**src/rtl/imm_extend_unit.sv**
```systemverilog
// Registered immediate extender: sign/zero/upper modes plus an optional prefix+suffix concatenation.
// The prefix path is built only when IMM_PREFIX_EN is defined; otherwise mode 11 acts as sign-extend.
module imm_extend_unit #(
  parameter int IN_W  = 8,
  parameter int OUT_W = 16
) (
  input  logic             clk,
  input  logic             rst_n,
  input  logic             in_valid,
  output logic             in_ready,
  input  logic [IN_W-1:0]  imm_in,
  input  logic [1:0]       mode,
  input  logic             flush,
  output logic             out_valid,
  input  logic             out_ready,
  output logic [OUT_W-1:0] imm_out,
  output logic             prefix_pending
);
  localparam int PW   = OUT_W - IN_W;
  localparam int MINW = (IN_W < PW) ? IN_W : PW;

  logic             ov_q, ov_d;
  logic [OUT_W-1:0] imm_q, imm_d;
  logic [OUT_W-1:0] zext, ext_res, cat_res;
  logic             accept, is_pfx, held;

  assign in_ready  = !ov_q || out_ready;
  assign accept    = in_valid && in_ready;
  assign out_valid = ov_q;
  assign imm_out   = imm_q;
  assign zext      = {{PW{1'b0}}, imm_in};

  always_comb begin
    case (mode)
      2'b01:   ext_res = zext;
      2'b10:   ext_res = zext << PW;
      default: ext_res = {{PW{imm_in[IN_W-1]}}, imm_in};
    endcase
  end

`ifdef IMM_PREFIX_EN
  typedef enum logic {IDLE, HELD} state_e;
  state_e          state_q, state_d;
  logic [PW-1:0]   pfx_q, pfx_d, pfx_new;

  assign is_pfx         = (mode == 2'b11);
  assign held           = (state_q == HELD);
  assign prefix_pending = held;
  assign cat_res        = {pfx_q, imm_in};

  always_comb begin
    pfx_new             = '0;
    pfx_new[MINW-1:0]   = imm_in[MINW-1:0];
  end

  always_comb begin
    state_d = state_q;
    pfx_d   = pfx_q;
    if (flush) begin
      state_d = IDLE;
      pfx_d   = '0;
    end else if (accept && is_pfx) begin
      state_d = HELD;
      pfx_d   = pfx_new;
    end else if (accept) begin
      state_d = IDLE;
    end
  end

  always_ff @(posedge clk or negedge rst_n) begin
    if (!rst_n) begin
      state_q <= IDLE;
      pfx_q   <= '0;
    end else begin
      state_q <= state_d;
      pfx_q   <= pfx_d;
    end
  end
`else
  assign is_pfx         = 1'b0;
  assign held           = 1'b0;
  assign prefix_pending = 1'b0;
  assign cat_res        = ext_res;
`endif

  // A prefix accept with a full output register implies out_ready, so the result drains.
  always_comb begin
    ov_d  = ov_q;
    imm_d = imm_q;
    if (flush) begin
      ov_d = 1'b0;
    end else if (accept && is_pfx) begin
      ov_d = ov_q && !out_ready;
    end else if (accept) begin
      ov_d  = 1'b1;
      imm_d = held ? cat_res : ext_res;
    end else if (out_ready) begin
      ov_d = 1'b0;
    end
  end

  always_ff @(posedge clk or negedge rst_n) begin
    if (!rst_n) begin
      ov_q  <= 1'b0;
      imm_q <= '0;
    end else begin
      ov_q  <= ov_d;
      imm_q <= imm_d;
    end
  end
endmodule
```
**config.mk**
```make
export PLATFORM = asap7
export DESIGN_NAME = imm_extend_unit
export DESIGN_NICKNAME = d
export VERILOG_FILES = /design/src/rtl/imm_extend_unit.sv
export SDC_FILE = /design/constraint.sdc
export NUM_CORES = 1
export LEC_CHECK = 0
export ABC_AREA = 1
export BUFFER_PORTS_ARGS = -buffer_cell BUFx4_ASAP7_75t_R
export CORE_ASPECT_RATIO = 0.7
export CORE_MARGIN = 1.2
export CORE_UTILIZATION = 30
export CORNER = BC
export DETAILED_ROUTE_END_ITERATION = 8
export PLACE_DENSITY = 0.55
export SYNTH_ARGS = -nofsm -noshare
export SYNTH_HDL_FRONTEND = slang
export SYNTH_SLANG_ARGS = --single-unit
```
**constraint.sdc**
```tcl
# times in ps, capacitances in fF
create_clock -name clk -period 210 [get_ports clk]
set_input_delay 52.5 -clock clk [delete_from_list [all_inputs] [get_ports clk]]
set_output_delay 52.5 -clock clk [all_outputs]
set_load 2 [all_outputs]
```
# [Yosys cells after proc, flatten, opt, wreduce, memory -nomap -nowiden]
# Index checks and enable logic that the tools add are counted.
[word_totals] word_cells=14 regBits=17 out_inout_bits=19
[classes] muxes=4 bitwise=1 n_reduce_logical=5 eq_ne=2
[op_table] op="16-bit case mux with 2 select lines" count=1
[op_table] op="1-bit two-way mux" count=3
[op_table] op="3-bit nonzero test" count=1
[op_table] op="2-bit by 1-bit == test with 1-bit output, second input constant" count=1
[op_table] op="2-bit == test, second input constant" count=1
[op_table] op="2-bit AND reduction" count=1
[op_table] op="1-bit logical AND" count=1
[op_table] op="1-bit logical NOT" count=1
[op_table] op="1-bit logical OR" count=1
[op_table] op="1-bit NOT" count=1

# [Longest topological paths before layout]
# Gate-level depths: netlist (run 1).
[depth] ltp_word=5 mapped_depth=6

# [Worst setup path after synthesis (run 1)]
# OpenSTA, ideal clock, no wires.
[synth_path] path_kind="input to register" startpoint="in in_valid" endpoint="reg imm_q[13] (netlist: imm_out[13])" setup_ps=15.3 path_slack_ps=41.8 stages=6 n_path_buf=1 arrival_time_ps=152.9 path_cell_list="INVx1 > NOR2x2 > NAND2x2 > BUFx12f > NOR2x2 > AOI21x1"
[synth_via] elab_chain_len=2
[synth_rtl] element="start: declaration" line="9" text="input logic in_valid,"
[synth_rtl] element="1-bit logical AND" line="28" text="assign accept = in_valid && in_ready;"
[synth_rtl] element="2-bit AND reduction (no source line)"
[synth_rtl] element="end signal: assignment" line="108" text="imm_q <= imm_d;"
[synth_rtl] element="end: declaration" line="23" text="logic [OUT_W-1:0] imm_q, imm_d;"
# Every way passes these cells.
# A chain may end at the register's enable or synchronous reset.

# [Worst setup path in the final report (run 1)]
[layout_path] startpoint="reg ov_q (netlist: out_valid)" endpoint="out in_ready"
[layout_via] elab_chain_len=2
[layout_rtl] element="start: declaration" line="22" text="logic ov_q, ov_d;"
[layout_rtl] element="start signal: assignment" line="107" text="ov_q <= ov_d;"
[layout_rtl] element="1-bit logical NOT" line="27" text="assign in_ready = !ov_q || out_ready;"
[layout_rtl] element="1-bit logical OR" line="27"
[layout_rtl] element="end: declaration" line="10" text="output logic in_ready,"
# Every way passes these cells.

==> flow_summary.json, run 1 <==
{
  "status": "finished, final reports clean",
  "ys_seq_elements": 17,
  "routed_wl_um": 287,
  "final-setup-viol-count": 0,
  "path_class": "flop to output port",
  "maxSlewHeadroom": 0.783,
  "routed-via-count": 1065,
  "cts_htree_levels": 1,
  "vdd_ir_drop_max_mv": 4.37,
  "cp-end-kind": "output port",
  "cts_buffers": 3,
  "drtAntennaViolNets": 0,
  "min_period_over_period": 0.837,
  "required_ps": 158,
  "dr_wl_m3_um": 135,
  "cpMaxStageDelayCell": "DFFASRHQNx1",
  "dr.pass1.iters": 2,
  "leakage_nw": 10.4,
  "fp.dieH_um": 8.41,
  "synth.distinct_cells": 15,
  "root_buffer": "BUFx2",
  "critPathMaxStageDelay_ps": 48,
  "cts_sinks": 17,
  "grt_pass1_wl_um": 466,
  "critical_path.cell_chain": "INVx3, NAND2x2, BUFx4",
  "crit_family": "flip-flops",
  "start_util": 0.320,
  "syn2layout_area_growth_pct": 36.3,
  "rr_startpoint": "out_valid$_DFFE_PN0P_",
  "antenna_cells": 0,
  "worstPathBufferInverterCount": 2,
  "syn_avg_cell_area_um2": 0.136,
  "clockBufferDepth": 2,
  "syn_inst": 114,
  "path_clk_slew_ps": 22,
  "cp-start-kind": "flop",
  "overflow": 0,
  "io_pins": 34,
  "yosys.area.top_type": "DFFASRHQNx1",
  "dp_hpwl_um": 238,
  "highest_layer": "M5",
  "grt_pass1_vias": 1101,
  "multi_input_area_um2": 6.94,
  "regArea_um2": 6.44,
  "gp_congestion": 0.499,
  "grt_max_degree": 18,
  "cts_hold_repair.buffers": 0,
  "avgViaCountPerCell": 5.07,
  "pre_cts_slack_ps": 29.9,
  "min_period_ps": 176,
  "fmax_mhz": 5690,
  "synth_area_um2": 15.5,
  "critPathLaunch": "out_valid$_DFFE_PN0P_",
  "rsz0062_at_grt": "no",
  "die_area_um2": 92.5,
  "cts_tree": "built",
  "finalHoldViolCount": 0,
  "tightest_slew_ps": 69.6,
  "fill_cells": 267,
  "wire_per_inst_um": 1.37,
  "drc": 0,
  "finalWorstSetupSlack_ps": 34.3,
  "tns_ps": 0,
  "dr.first_iter.drc_count": 6,
  "portBuffers": 32,
  "synth_seq_area_share": 0.416,
  "grt_use_total": 0.0397,
  "power_density_nw_per_um2": 16100,
  "wl_m4_um": 25,
  "min_path_type": "input port to asynchronous set/reset pin",
  "crit_arrival_ps": 123,
  "cts_resized": 0,
  "drv_cap": 0,
  "wl_m2_um": 109,
  "postCtsSetupRepairBufs": 0,
  "drive_above_1_share": 0.399,
  "yosysTopAreaCellShare": 0.416,
  "fp-row-count": 21,
  "yosys-top-cells-area": "DFFASRHQNx1 (42%), AOI21x1 (12%), NAND2x2 (11%)",
  "crit_fanout": 3,
  "yosysWarnings": 1,
  "clk_latency_ps": 33,
  "die_x_um": 11.0,
  "slew_violations": 0,
  "core-area_um2": 48.4,
  "skew_ps": 2.24,
  "nets": 184
}
[cell usage after synthesis (all sizes together)]
master     number
NOR2           15
INV            30
TIEHI           1
BUF             4
OAI21           9
AOI21          16
DFFASRHQN      17
TIELO           1
NAND2          21
[registers in the layout, indices dropped and copies added (netlist names)]
name,flops
imm_out,16
out_valid,1
[power by group]
group | internal, mW | switching (mW) | total [mW]
combinational | 0.0659 | 0.0795 | 0.145
sequential | 0.122 | 0.00772 | 0.130
clock | 0.0255 | 0.0390 | 0.0645
total | 0.214 | 0.126 | 0.340
[worst register-to-register path, stage delays in order, from the launching register on]
cell and delay [ps]:
DFFASRHQNx1 48, INVx3 10, NAND2x2 10, NAND2x2 25, BUFx6f 26, NOR2x1 10, AOI21x1 9
[final timing paths]
check / endpoint / slack (ps) / cells past startpoint
min in group clk: out_valid$_DFFE_PN0P_ / 27 / 2
min reg2reg: imm_out[13]$_DFFE_PN0P_ / 46 / 3
max: in_ready / 34 / 3
max reg2reg: imm_out[9]$_DFFE_PN0P_ / 60 / 6
max in group asynchronous: imm_out[3]$_DFFE_PN0P_ / 176 / 1
min: imm_out[14]$_DFFE_PN0P_ / 21 / 1
[layer usage]
layer,global-route usage,vias up
M7,0,-
M6,0,0
M5,0.0132,0
M4,0.0266,19
M3,0.0785,45
M2,0.0768,581
M1,-,420
[final cells by class]
class | count | area share
Multi-Input combinational cell | 61 | 0.329
Tie cell | 18 | 0.0373
Inverter | 30 | 0.0697
Timing Repair Buffer | 38 | 0.188
Sequential cell | 17 | 0.305
Tap cell | 42 | 0.0580
Clock buffer | 4 | 0.0138
[cell usage in the layout (no fill, tap or decap)]
| cell | synthesis | layout |
|---|---|---|
| NOR2x2 | 3 | 3 |
| INVx2 | 9 | 9 |
| NAND2x2 | 12 | 12 |
| BUFx3 | 0 | 3 |
| DFFASRHQNx1 | 17 | 17 |
| OAI21x1 | 9 | 9 |
| NOR2x1 | 12 | 12 |
| NAND2x1 | 9 | 9 |
| TIEHIx1 | 1 | 17 |
| TIELOx1 | 1 | 1 |
| BUFx6f | 1 | 3 |
| INVx3 | 1 | 1 |
| AOI21x1 | 16 | 16 |
| BUFx4 | 0 | 32 |
| INVx1 | 20 | 20 |
| BUFx2 | 2 | 4 |
[logic make-up (layout without fill, tap and decap cells)]
| logic type | Yosys count | count (layout) | share of synthesized area |
|---|---|---|---|
| compound gates | 25 | 25 | 0.188 |
| flops | 17 | 17 | 0.416 |
| buf+inv | 34 | 72 | 0.131 |
| simple gates | 36 | 36 | 0.260 |
| other cells | 2 | 18 | 0.00564 |
[per-stage QoR]
step	cells	util	instance area [um2]	hold slack (ps)	power, mW
finish	210	0.437	21.1	20.9	0.340
global route	210	0.437	21.1	19.7	0.354
CTS	210	0.437	21.1	20.7	0.344
detailed placement	206	0.431	20.8	46.3	0.281
global placement	206	0.431	20.8	45.7	0.280
floorplan	130	-	16.2	35.6	0.224
No activity file was read; power rests on OpenSTA's default activity.
==> run 2, diff against run 1 <==
--- a/config.mk
+++ b/config.mk
@@ -5,14 +5,14 @@
 export SDC_FILE = /design/constraint.sdc
 export NUM_CORES = 1
 export LEC_CHECK = 0
-export ABC_AREA = 1
+export ABC_AREA = 0
 export BUFFER_PORTS_ARGS = -buffer_cell BUFx4_ASAP7_75t_R
 export CORE_ASPECT_RATIO = 0.7
 export CORE_MARGIN = 1.2
 export CORE_UTILIZATION = 30
 export CORNER = BC
 export DETAILED_ROUTE_END_ITERATION = 8
-export PLACE_DENSITY = 0.55
+export PLACE_DENSITY = 0.56
 export SYNTH_ARGS = -nofsm -noshare
 export SYNTH_HDL_FRONTEND = slang
 export SYNTH_SLANG_ARGS = --single-unit
==> constraint.sdc (replaced) <==
# times in ps, capacitances in fF
create_clock -name clk -period 150 [get_ports clk]
set_input_delay 37.5 -clock clk [delete_from_list [all_inputs] [get_ports clk]]
set_output_delay 37.5 -clock clk [all_outputs]
set_load 2 [all_outputs]
==> run 2 against run 1 <==
  * Sequential share of layout area fell by 3.9 points
  * Wire length rose by 33%
  * The flow now finishes with violations (setup timing)
  * Largest cell class unchanged
  * Setup slack lost 51 ps
  * Final cell count rose by 0.48%
  * Utilization rose by 2.1 points
==> flow_summary.json, run 2 <==
{
  "status": "finished with violations",
  "violations": "setup timing",
  "overflow": 0,
  "cpMaxStageDelayCell": "DFFASRHQNx1",
  "synth_async_sr_flop_share": 1.00,
  "min_path_type": "input port to asynchronous set/reset pin",
  "cp-end-kind": "flop",
  "die_area_um2": 99.0,
  "critPathMaxStageDelay_ps": 47,
  "grt_pass1_vias": 1208,
  "crit_family": "buffers and inverters",
  "final-setup-viol-count": 15,
  "synth_seq_area_share": 0.380,
  "cp-start-kind": "flop",
  "routed-via-count": 1209,
  "drc": 0,
  "synthTopCellsByCount": "INVx1 (20), OA21x2 (18), DFFASRHQNx1 (17)",
  "crit_arrival_ps": 188,
  "syn_avg_cell_area_um2": 0.166,
  "dr.first_iter.drc_count": 22,
  "yosysTopAreaCellShare": 0.380,
  "syn2layout_area_growth_pct": 42.9,
  "grt_pass1_wl_um": 596,
  "path_class": "flop to flop",
  "clockBufferDepth": 2,
  "fp-row-count": 22,
  "power_density_nw_per_um2": 22700,
  "die_x_um": 11.4,
  "layout_common_cells": "BUFx4 (30), INVx1 (18), OA21x2 (18), DFFASRHQNx1 (17), TIEHIx1 (17)",
  "required_ps": 171,
  "core-area_um2": 52.9,
  "yosysWarnings": 1,
  "routed_wl_um": 383,
  "synth_most_common_cell": "INVx1",
  "io_pins": 34,
  "drtAntennaViolNets": 0,
  "dp_hpwl_um": 293,
  "fin_hold_ws_ps": 5.16,
  "root_buffer": "BUFx2",
  "vdd_ir_drop_max_mv": 6.85,
  "synth-main-ff-cell": "DFFASRHQNx1",
  "tightest_slew_ps": 39.8,
  "skew_ps": 2.91,
  "p_sw_frac": 0.318,
  "synth_area_um2": 17.0,
  "wire_per_inst_um": 1.82,
  "cts_buffers": 3,
  "regArea_um2": 6.44,
  "min_period_ps": 167,
  "cp.depth": 7,
  "power.switching_mw": 0.175,
  "yosys-top-cells-area": "DFFASRHQNx1 (38%), AO31x2 (22%), OA21x2 (11%)",
  "dr.pass1.iters": 3,
  "drive_above_1_share": 0.635,
  "gp_congestion": 0.526,
  "cts_sinks": 17,
  "p_seq_frac": 0.352,
  "portBuffers": 32,
  "clk_latency_ps": 34,
  "antenna_cells": 0,
  "finalWorstSetupSlack_ps": -17.0,
  "leakage_nw": 12.8,
  "crit_top_cell": "BUFx12f",
  "cts_htree_levels": 1,
  "fmax_mhz": 5990,
  "r2r_cells": 7,
  "p_int_mw": 0.374,
  "critical_path.cell_chain": "OR2x6, BUFx12f, BUFx3, BUFx12f, BUFx6f, AO31x2, OA21x2",
  "final_cell_area_um2": 24.2,
  "drv_cap": 0,
  "maxSlewHeadroom": 0.876,
  "min_period_over_period": 1.11,
  "cts_tree": "built",
  "worstPathBufferInverterCount": 4,
  "power_frac_clock": 0.169,
  "fill_cells": 255,
  "slew_violations": 0,
  "crit_fanout": 6,
  "rsz0062_at_grt": "yes",
  "grt_use_total": 0.0482,
  "nets": 183,
  "largest_reg_flops": 16,
  "multi_input_area_um2": 8.54,
  "start_util": 0.321,
  "avgViaCountPerCell": 5.73,
  "fp.dieH_um": 8.69,
  "final_common_cell": "BUFx4",
  "finalHoldViolCount": 0,
  "syn_inst": 102,
  "combPwrFrac": 0.478,
  "placed_area_um2": 22.5,
  "synth.distinct_cells": 18,
  "yosys.area.top_type": "DFFASRHQNx1",
  "path_clk_slew_ps": 24,
  "ys_seq_elements": 17,
  "grt_max_degree": 18
}
run 2: cell count changes in the layout (fill, tap and decap cells not counted), moves of 7 or more:
cell | previous run | this run
OA21x2 | 0 | 18
NAND2x1 | 9 | 0
NOR2x1 | 12 | 0
OAI21x1 | 9 | 0
NAND2x2 | 12 | 0
AOI21x1 | 16 | 1
OA31x2 | 0 | 7
AO31x2 | 0 | 16
INVx2 | 9 | 2
AND3x1 | 0 | 7
BUFx3 | 3 | 15
run 2: power groups by stage:
stage / registers (mW) / logic [mW] / clock network, mW
after global placement: 0.197 / 0.240 / 0
after global routing: 0.195 / 0.275 / 0.0999
final: 0.193 / 0.263 / 0.0929
after floorplan: 0.197 / 0.155 / 0
after detailed placement: 0.198 / 0.241 / 0
after CTS: 0.193 / 0.246 / 0.0941
run 2: what timing repair did:
| item | CTS | global route |
|---|---|---|
| hold buffers | 0 | 0 |
| endpoints found under the setup margin | 1 | 23 |
| pin swaps | 1 | 1 |
| setup buffers | 2 | 9 |
| resized for setup | 4 | 8 |
run 2: metal layers:
| metal | part of all wire | vias to the layer above | routed length, um | track usage |
|---|---|---|---|---|
| M5 | 0.047 | 0 | 18 | 0.0130 |
| M7 | 0 | - | 0 | 0 |
| M6 | 0 | 0 | 0 | 0 |
| M4 | 0.097 | 20 | 37 | 0.0245 |
| M1 | - | 457 | - | - |
| M3 | 0.43 | 73 | 165 | 0.0861 |
| M2 | 0.42 | 659 | 162 | 0.113 |
run 2: kinds of logic (layout without fill, tap and decap cells):
kind of cell / Yosys count / count (layout) / share of synthesized area
flops: 17 / 17 / 0.380
other cells: 2 / 18 / 0.00515
simple gates: 10 / 10 / 0.0687
buf+inv: 30 / 79 / 0.112
compound gates: 42 / 42 / 0.425
xor+xnor: 1 / 1 / 0.00945
run 2: final timing paths:
| kind | start | to | slack, ps |
|---|---|---|---|
| worst min register to register | imm_out[1]$_DFFE_PN0P_ | imm_out[1]$_DFFE_PN0P_ | 54 |
| worst max-delay path | out_valid$_DFFE_PN0P_ | imm_out[15]$_DFFE_PN0P_ | -17 |
| worst min-delay path | rst_n | imm_out[10]$_DFFE_PN0P_ | 5 |
| min in group clk | flush | out_valid$_DFFE_PN0P_ | 11 |
| worst max register to register | out_valid$_DFFE_PN0P_ | imm_out[15]$_DFFE_PN0P_ | -17 |
| max in group asynchronous | rst_n | imm_out[15]$_DFFE_PN0P_ | 132 |
run 2: layout make-up:
cell class,count,share of cell area
Tap cell,44,0.0529
Tie cell,18,0.0325
Timing Repair Buffer,54,0.244
Inverter,21,0.0403
Sequential cell,17,0.266
Clock buffer,4,0.0120
Multi-Input combinational cell,53,0.352
run 2: through the flow:
stage | setup slack, ps | power (mW) | utilization | instances | TNS, ps
6_report | -17.0 | 0.549 | 0.458 | 211 | -151
5_1_grt | -21.5 | 0.570 | 0.458 | 211 | -218
4_1_cts | -18.1 | 0.534 | 0.438 | 202 | -76.0
3_5_place_dp | -0.460 | 0.439 | 0.426 | 196 | -0.460
3_3_place_gp | -0.181 | 0.438 | 0.426 | 196 | -0.181
2_1_floorplan | 0.757 | 0.352 | - | 118 | 0
==> run 3, diff against run 2 <==
--- a/config.mk
+++ b/config.mk
@@ -7,10 +7,11 @@
 export LEC_CHECK = 0
 export ABC_AREA = 0
 export BUFFER_PORTS_ARGS = -buffer_cell BUFx4_ASAP7_75t_R
+export CAP_MARGIN = 20
 export CORE_ASPECT_RATIO = 0.7
-export CORE_MARGIN = 1.2
 export CORE_UTILIZATION = 30
 export CORNER = BC
+export CTS_BUF_LIST = BUFx8_ASAP7_75t_R BUFx16f_ASAP7_75t_R
 export DETAILED_ROUTE_END_ITERATION = 8
 export PLACE_DENSITY = 0.56
 export SYNTH_ARGS = -nofsm -noshare
==> run 3 against run 2 <==
  * The flow still finishes with violations (setup timing)
  * Combinational power is 5% lower
  * Via count fell by 3.1%
  * Critical path depth down 4
  * Sequential power hardly changed
  * Wire length down 2.3%
  * Clock power up 61%
  * Global-route usage grew 0.30 points
  * Critical endpoint is now in_ready
  * Largest power group unchanged
==> flow_summary.json, run 3 (synthesis gave the netlist of run 2 again) <==
{
  "status": "finished with violations",
  "violations": "setup timing",
  "drv_cap": 0,
  "skew_ps": 0.819,
  "grt_use_total": 0.0512,
  "min_period_over_period": 1.09,
  "final_common_cell": "BUFx4",
  "finalHoldViolCount": 0,
  "leakage_nw": 12.6,
  "routed-via-count": 1171,
  "vdd_ir_drop_max_mv": 8.80,
  "critPathLaunch": "out_valid$_DFFE_PN0P_",
  "core-area_um2": 55.3,
  "maxSlewHeadroom": 0.879,
  "fp.dieH_um": 8.29,
  "crit_fanout": 2,
  "overflow": 0,
  "cts_hold_repair.buffers": 0,
  "min_path_type": "input port to asynchronous set/reset pin",
  "clk_latency_ps": 33,
  "grt_max_degree": 18,
  "power_density_nw_per_um2": 24700,
  "dp_hpwl_um": 300,
  "grt_pass1_wl_um": 575,
  "required_ps": 113,
  "finalWorstSetupSlack_ps": -13.0,
  "drive_above_1_share": 0.611,
  "cp-start-kind": "flop",
  "slew_violations": 0,
  "final-setup-viol-count": 17,
  "cp-end-kind": "output port",
  "gp_congestion": 0.542,
  "avgViaCountPerCell": 5.63,
  "layout_common_cells": "BUFx4 (30), INVx1 (20), OA21x2 (18), DFFASRHQNx1 (17), TIEHIx1 (17)",
  "dr.pass1.iters": 3,
  "root_buffer": "BUFx8",
  "largest_reg_flops": 16,
  "r2r_cells": 6,
  "routed_wl_um": 374,
  "min_period_ps": 163,
  "clockBufferDepth": 2,
  "fin_hold_ws_ps": 5.35,
  "fill_cells": 269,
  "die_area_um2": 91.1,
  "antenna_cells": 0,
  "fp-row-count": 23,
  "power_mw": 0.594,
  "fmax_mhz": 6140,
  "cts_buffers": 3,
  "drtAntennaViolNets": 0,
  "rrSetupSlack_ps": -11,
  "portBuffers": 32,
  "start_util": 0.307,
  "wire_per_inst_um": 1.80,
  "rsz0062_at_grt": "yes",
  "path_clk_slew_ps": 11,
  "path_class": "flop to output port",
  "rr_startpoint": "out_valid$_DFFE_PN0P_",
  "die_x_um": 11.0,
  "grt_pass1_vias": 1153,
  "crit_arrival_ps": 125,
  "reg2reg_to": "imm_out[13]$_DFFE_PN0P_",
  "cts_htree_levels": 1,
  "nets": 178,
  "syn2layout_area_growth_pct": 41.8,
  "cts_tree": "built",
  "io_pins": 34,
  "endpoint": "in_ready",
  "tightest_slew_ps": 38.6,
  "cts_sinks": 17,
  "drc": 0,
  "dr.first_iter.drc_count": 18
}
-- run 3: cell types whose count changed in the layout (fill, tap and decap cells not counted) --
cell / delta
BUFx2: -4
BUFx3: -4
BUFx6f: -1
BUFx8: +3
INVx1: +2
INVx2: -1
-- run 3: area by class of cell --
type	instances	area, um2	area share
clock inverter	1	0.0437	0.00182
sequential	17	6.44	0.268
multi-input combinational	53	8.54	0.355
clock buffer	3	0.525	0.0218
tap	46	1.34	0.0557
timing repair buffer	49	5.42	0.225
tie	18	0.787	0.0327
inverter	21	0.962	0.0400
-- run 3: how the worst min path moves through the flow --
stage                                   to  cells after the start
global route        imm_out[7]$_DFFE_PN0P_                      1
finish              imm_out[7]$_DFFE_PN0P_                      1
detailed placement  imm_out[7]$_DFFE_PN0P_                      1
global placement    imm_out[7]$_DFFE_PN0P_                      1
CTS                 imm_out[7]$_DFFE_PN0P_                      1
floorplan           imm_out[0]$_DFFE_PN0P_                      0
-- run 3: timing repair --
item | in CTS | in global routing
gates resized for setup | 8 | 8
setup endpoints to repair | 1 | 18
gates cloned | 0 | 2
pin swaps | 1 | 10
setup buffers | 3 | 1
-- run 3: stage by stage --
step / instance area [um2] / std cells / setup slack (ps) / utilization / TNS, ps
6_report: 24.1 / 208 / -13.0 / 0.435 / -124
5_1_grt: 24.1 / 208 / -15.9 / 0.435 / -198
4_1_cts: 23.5 / 205 / -13.8 / 0.425 / -19.5
3_5_place_dp: 22.4 / 198 / -0.200 / 0.405 / -0.200
3_3_place_gp: 22.4 / 198 / 1.61 / 0.405 / 0
2_1_floorplan: 17.7 / 118 / 0.757 / - / 0
-- run 3: routing by layer --
metal / vias to the layer above / global-route usage / routed length [um]
M1: 447 / - / -
M2: 637 / 0.110 / 155
M3: 68 / 0.0952 / 165
M4: 19 / 0.0267 / 34
M5: 0 / 0.0199 / 18
M6: 0 / 0 / 0
M7: - / 0 / 0
-- run 3: critical path, cell delays in order (launching register included) --
cell         delay, ps
DFFASRHQNx1         44
OR2x6               23
BUFx12f             13
BUFx6f              11
-- run 3: report_power, final --
part,internal (mW),total (mW),switching [mW],leakage (nW)
Combinational,0.144,0.249,0.106,10.1
Clock,0.0922,0.150,0.0581,0.473
Sequential,0.186,0.194,0.00840,2.05
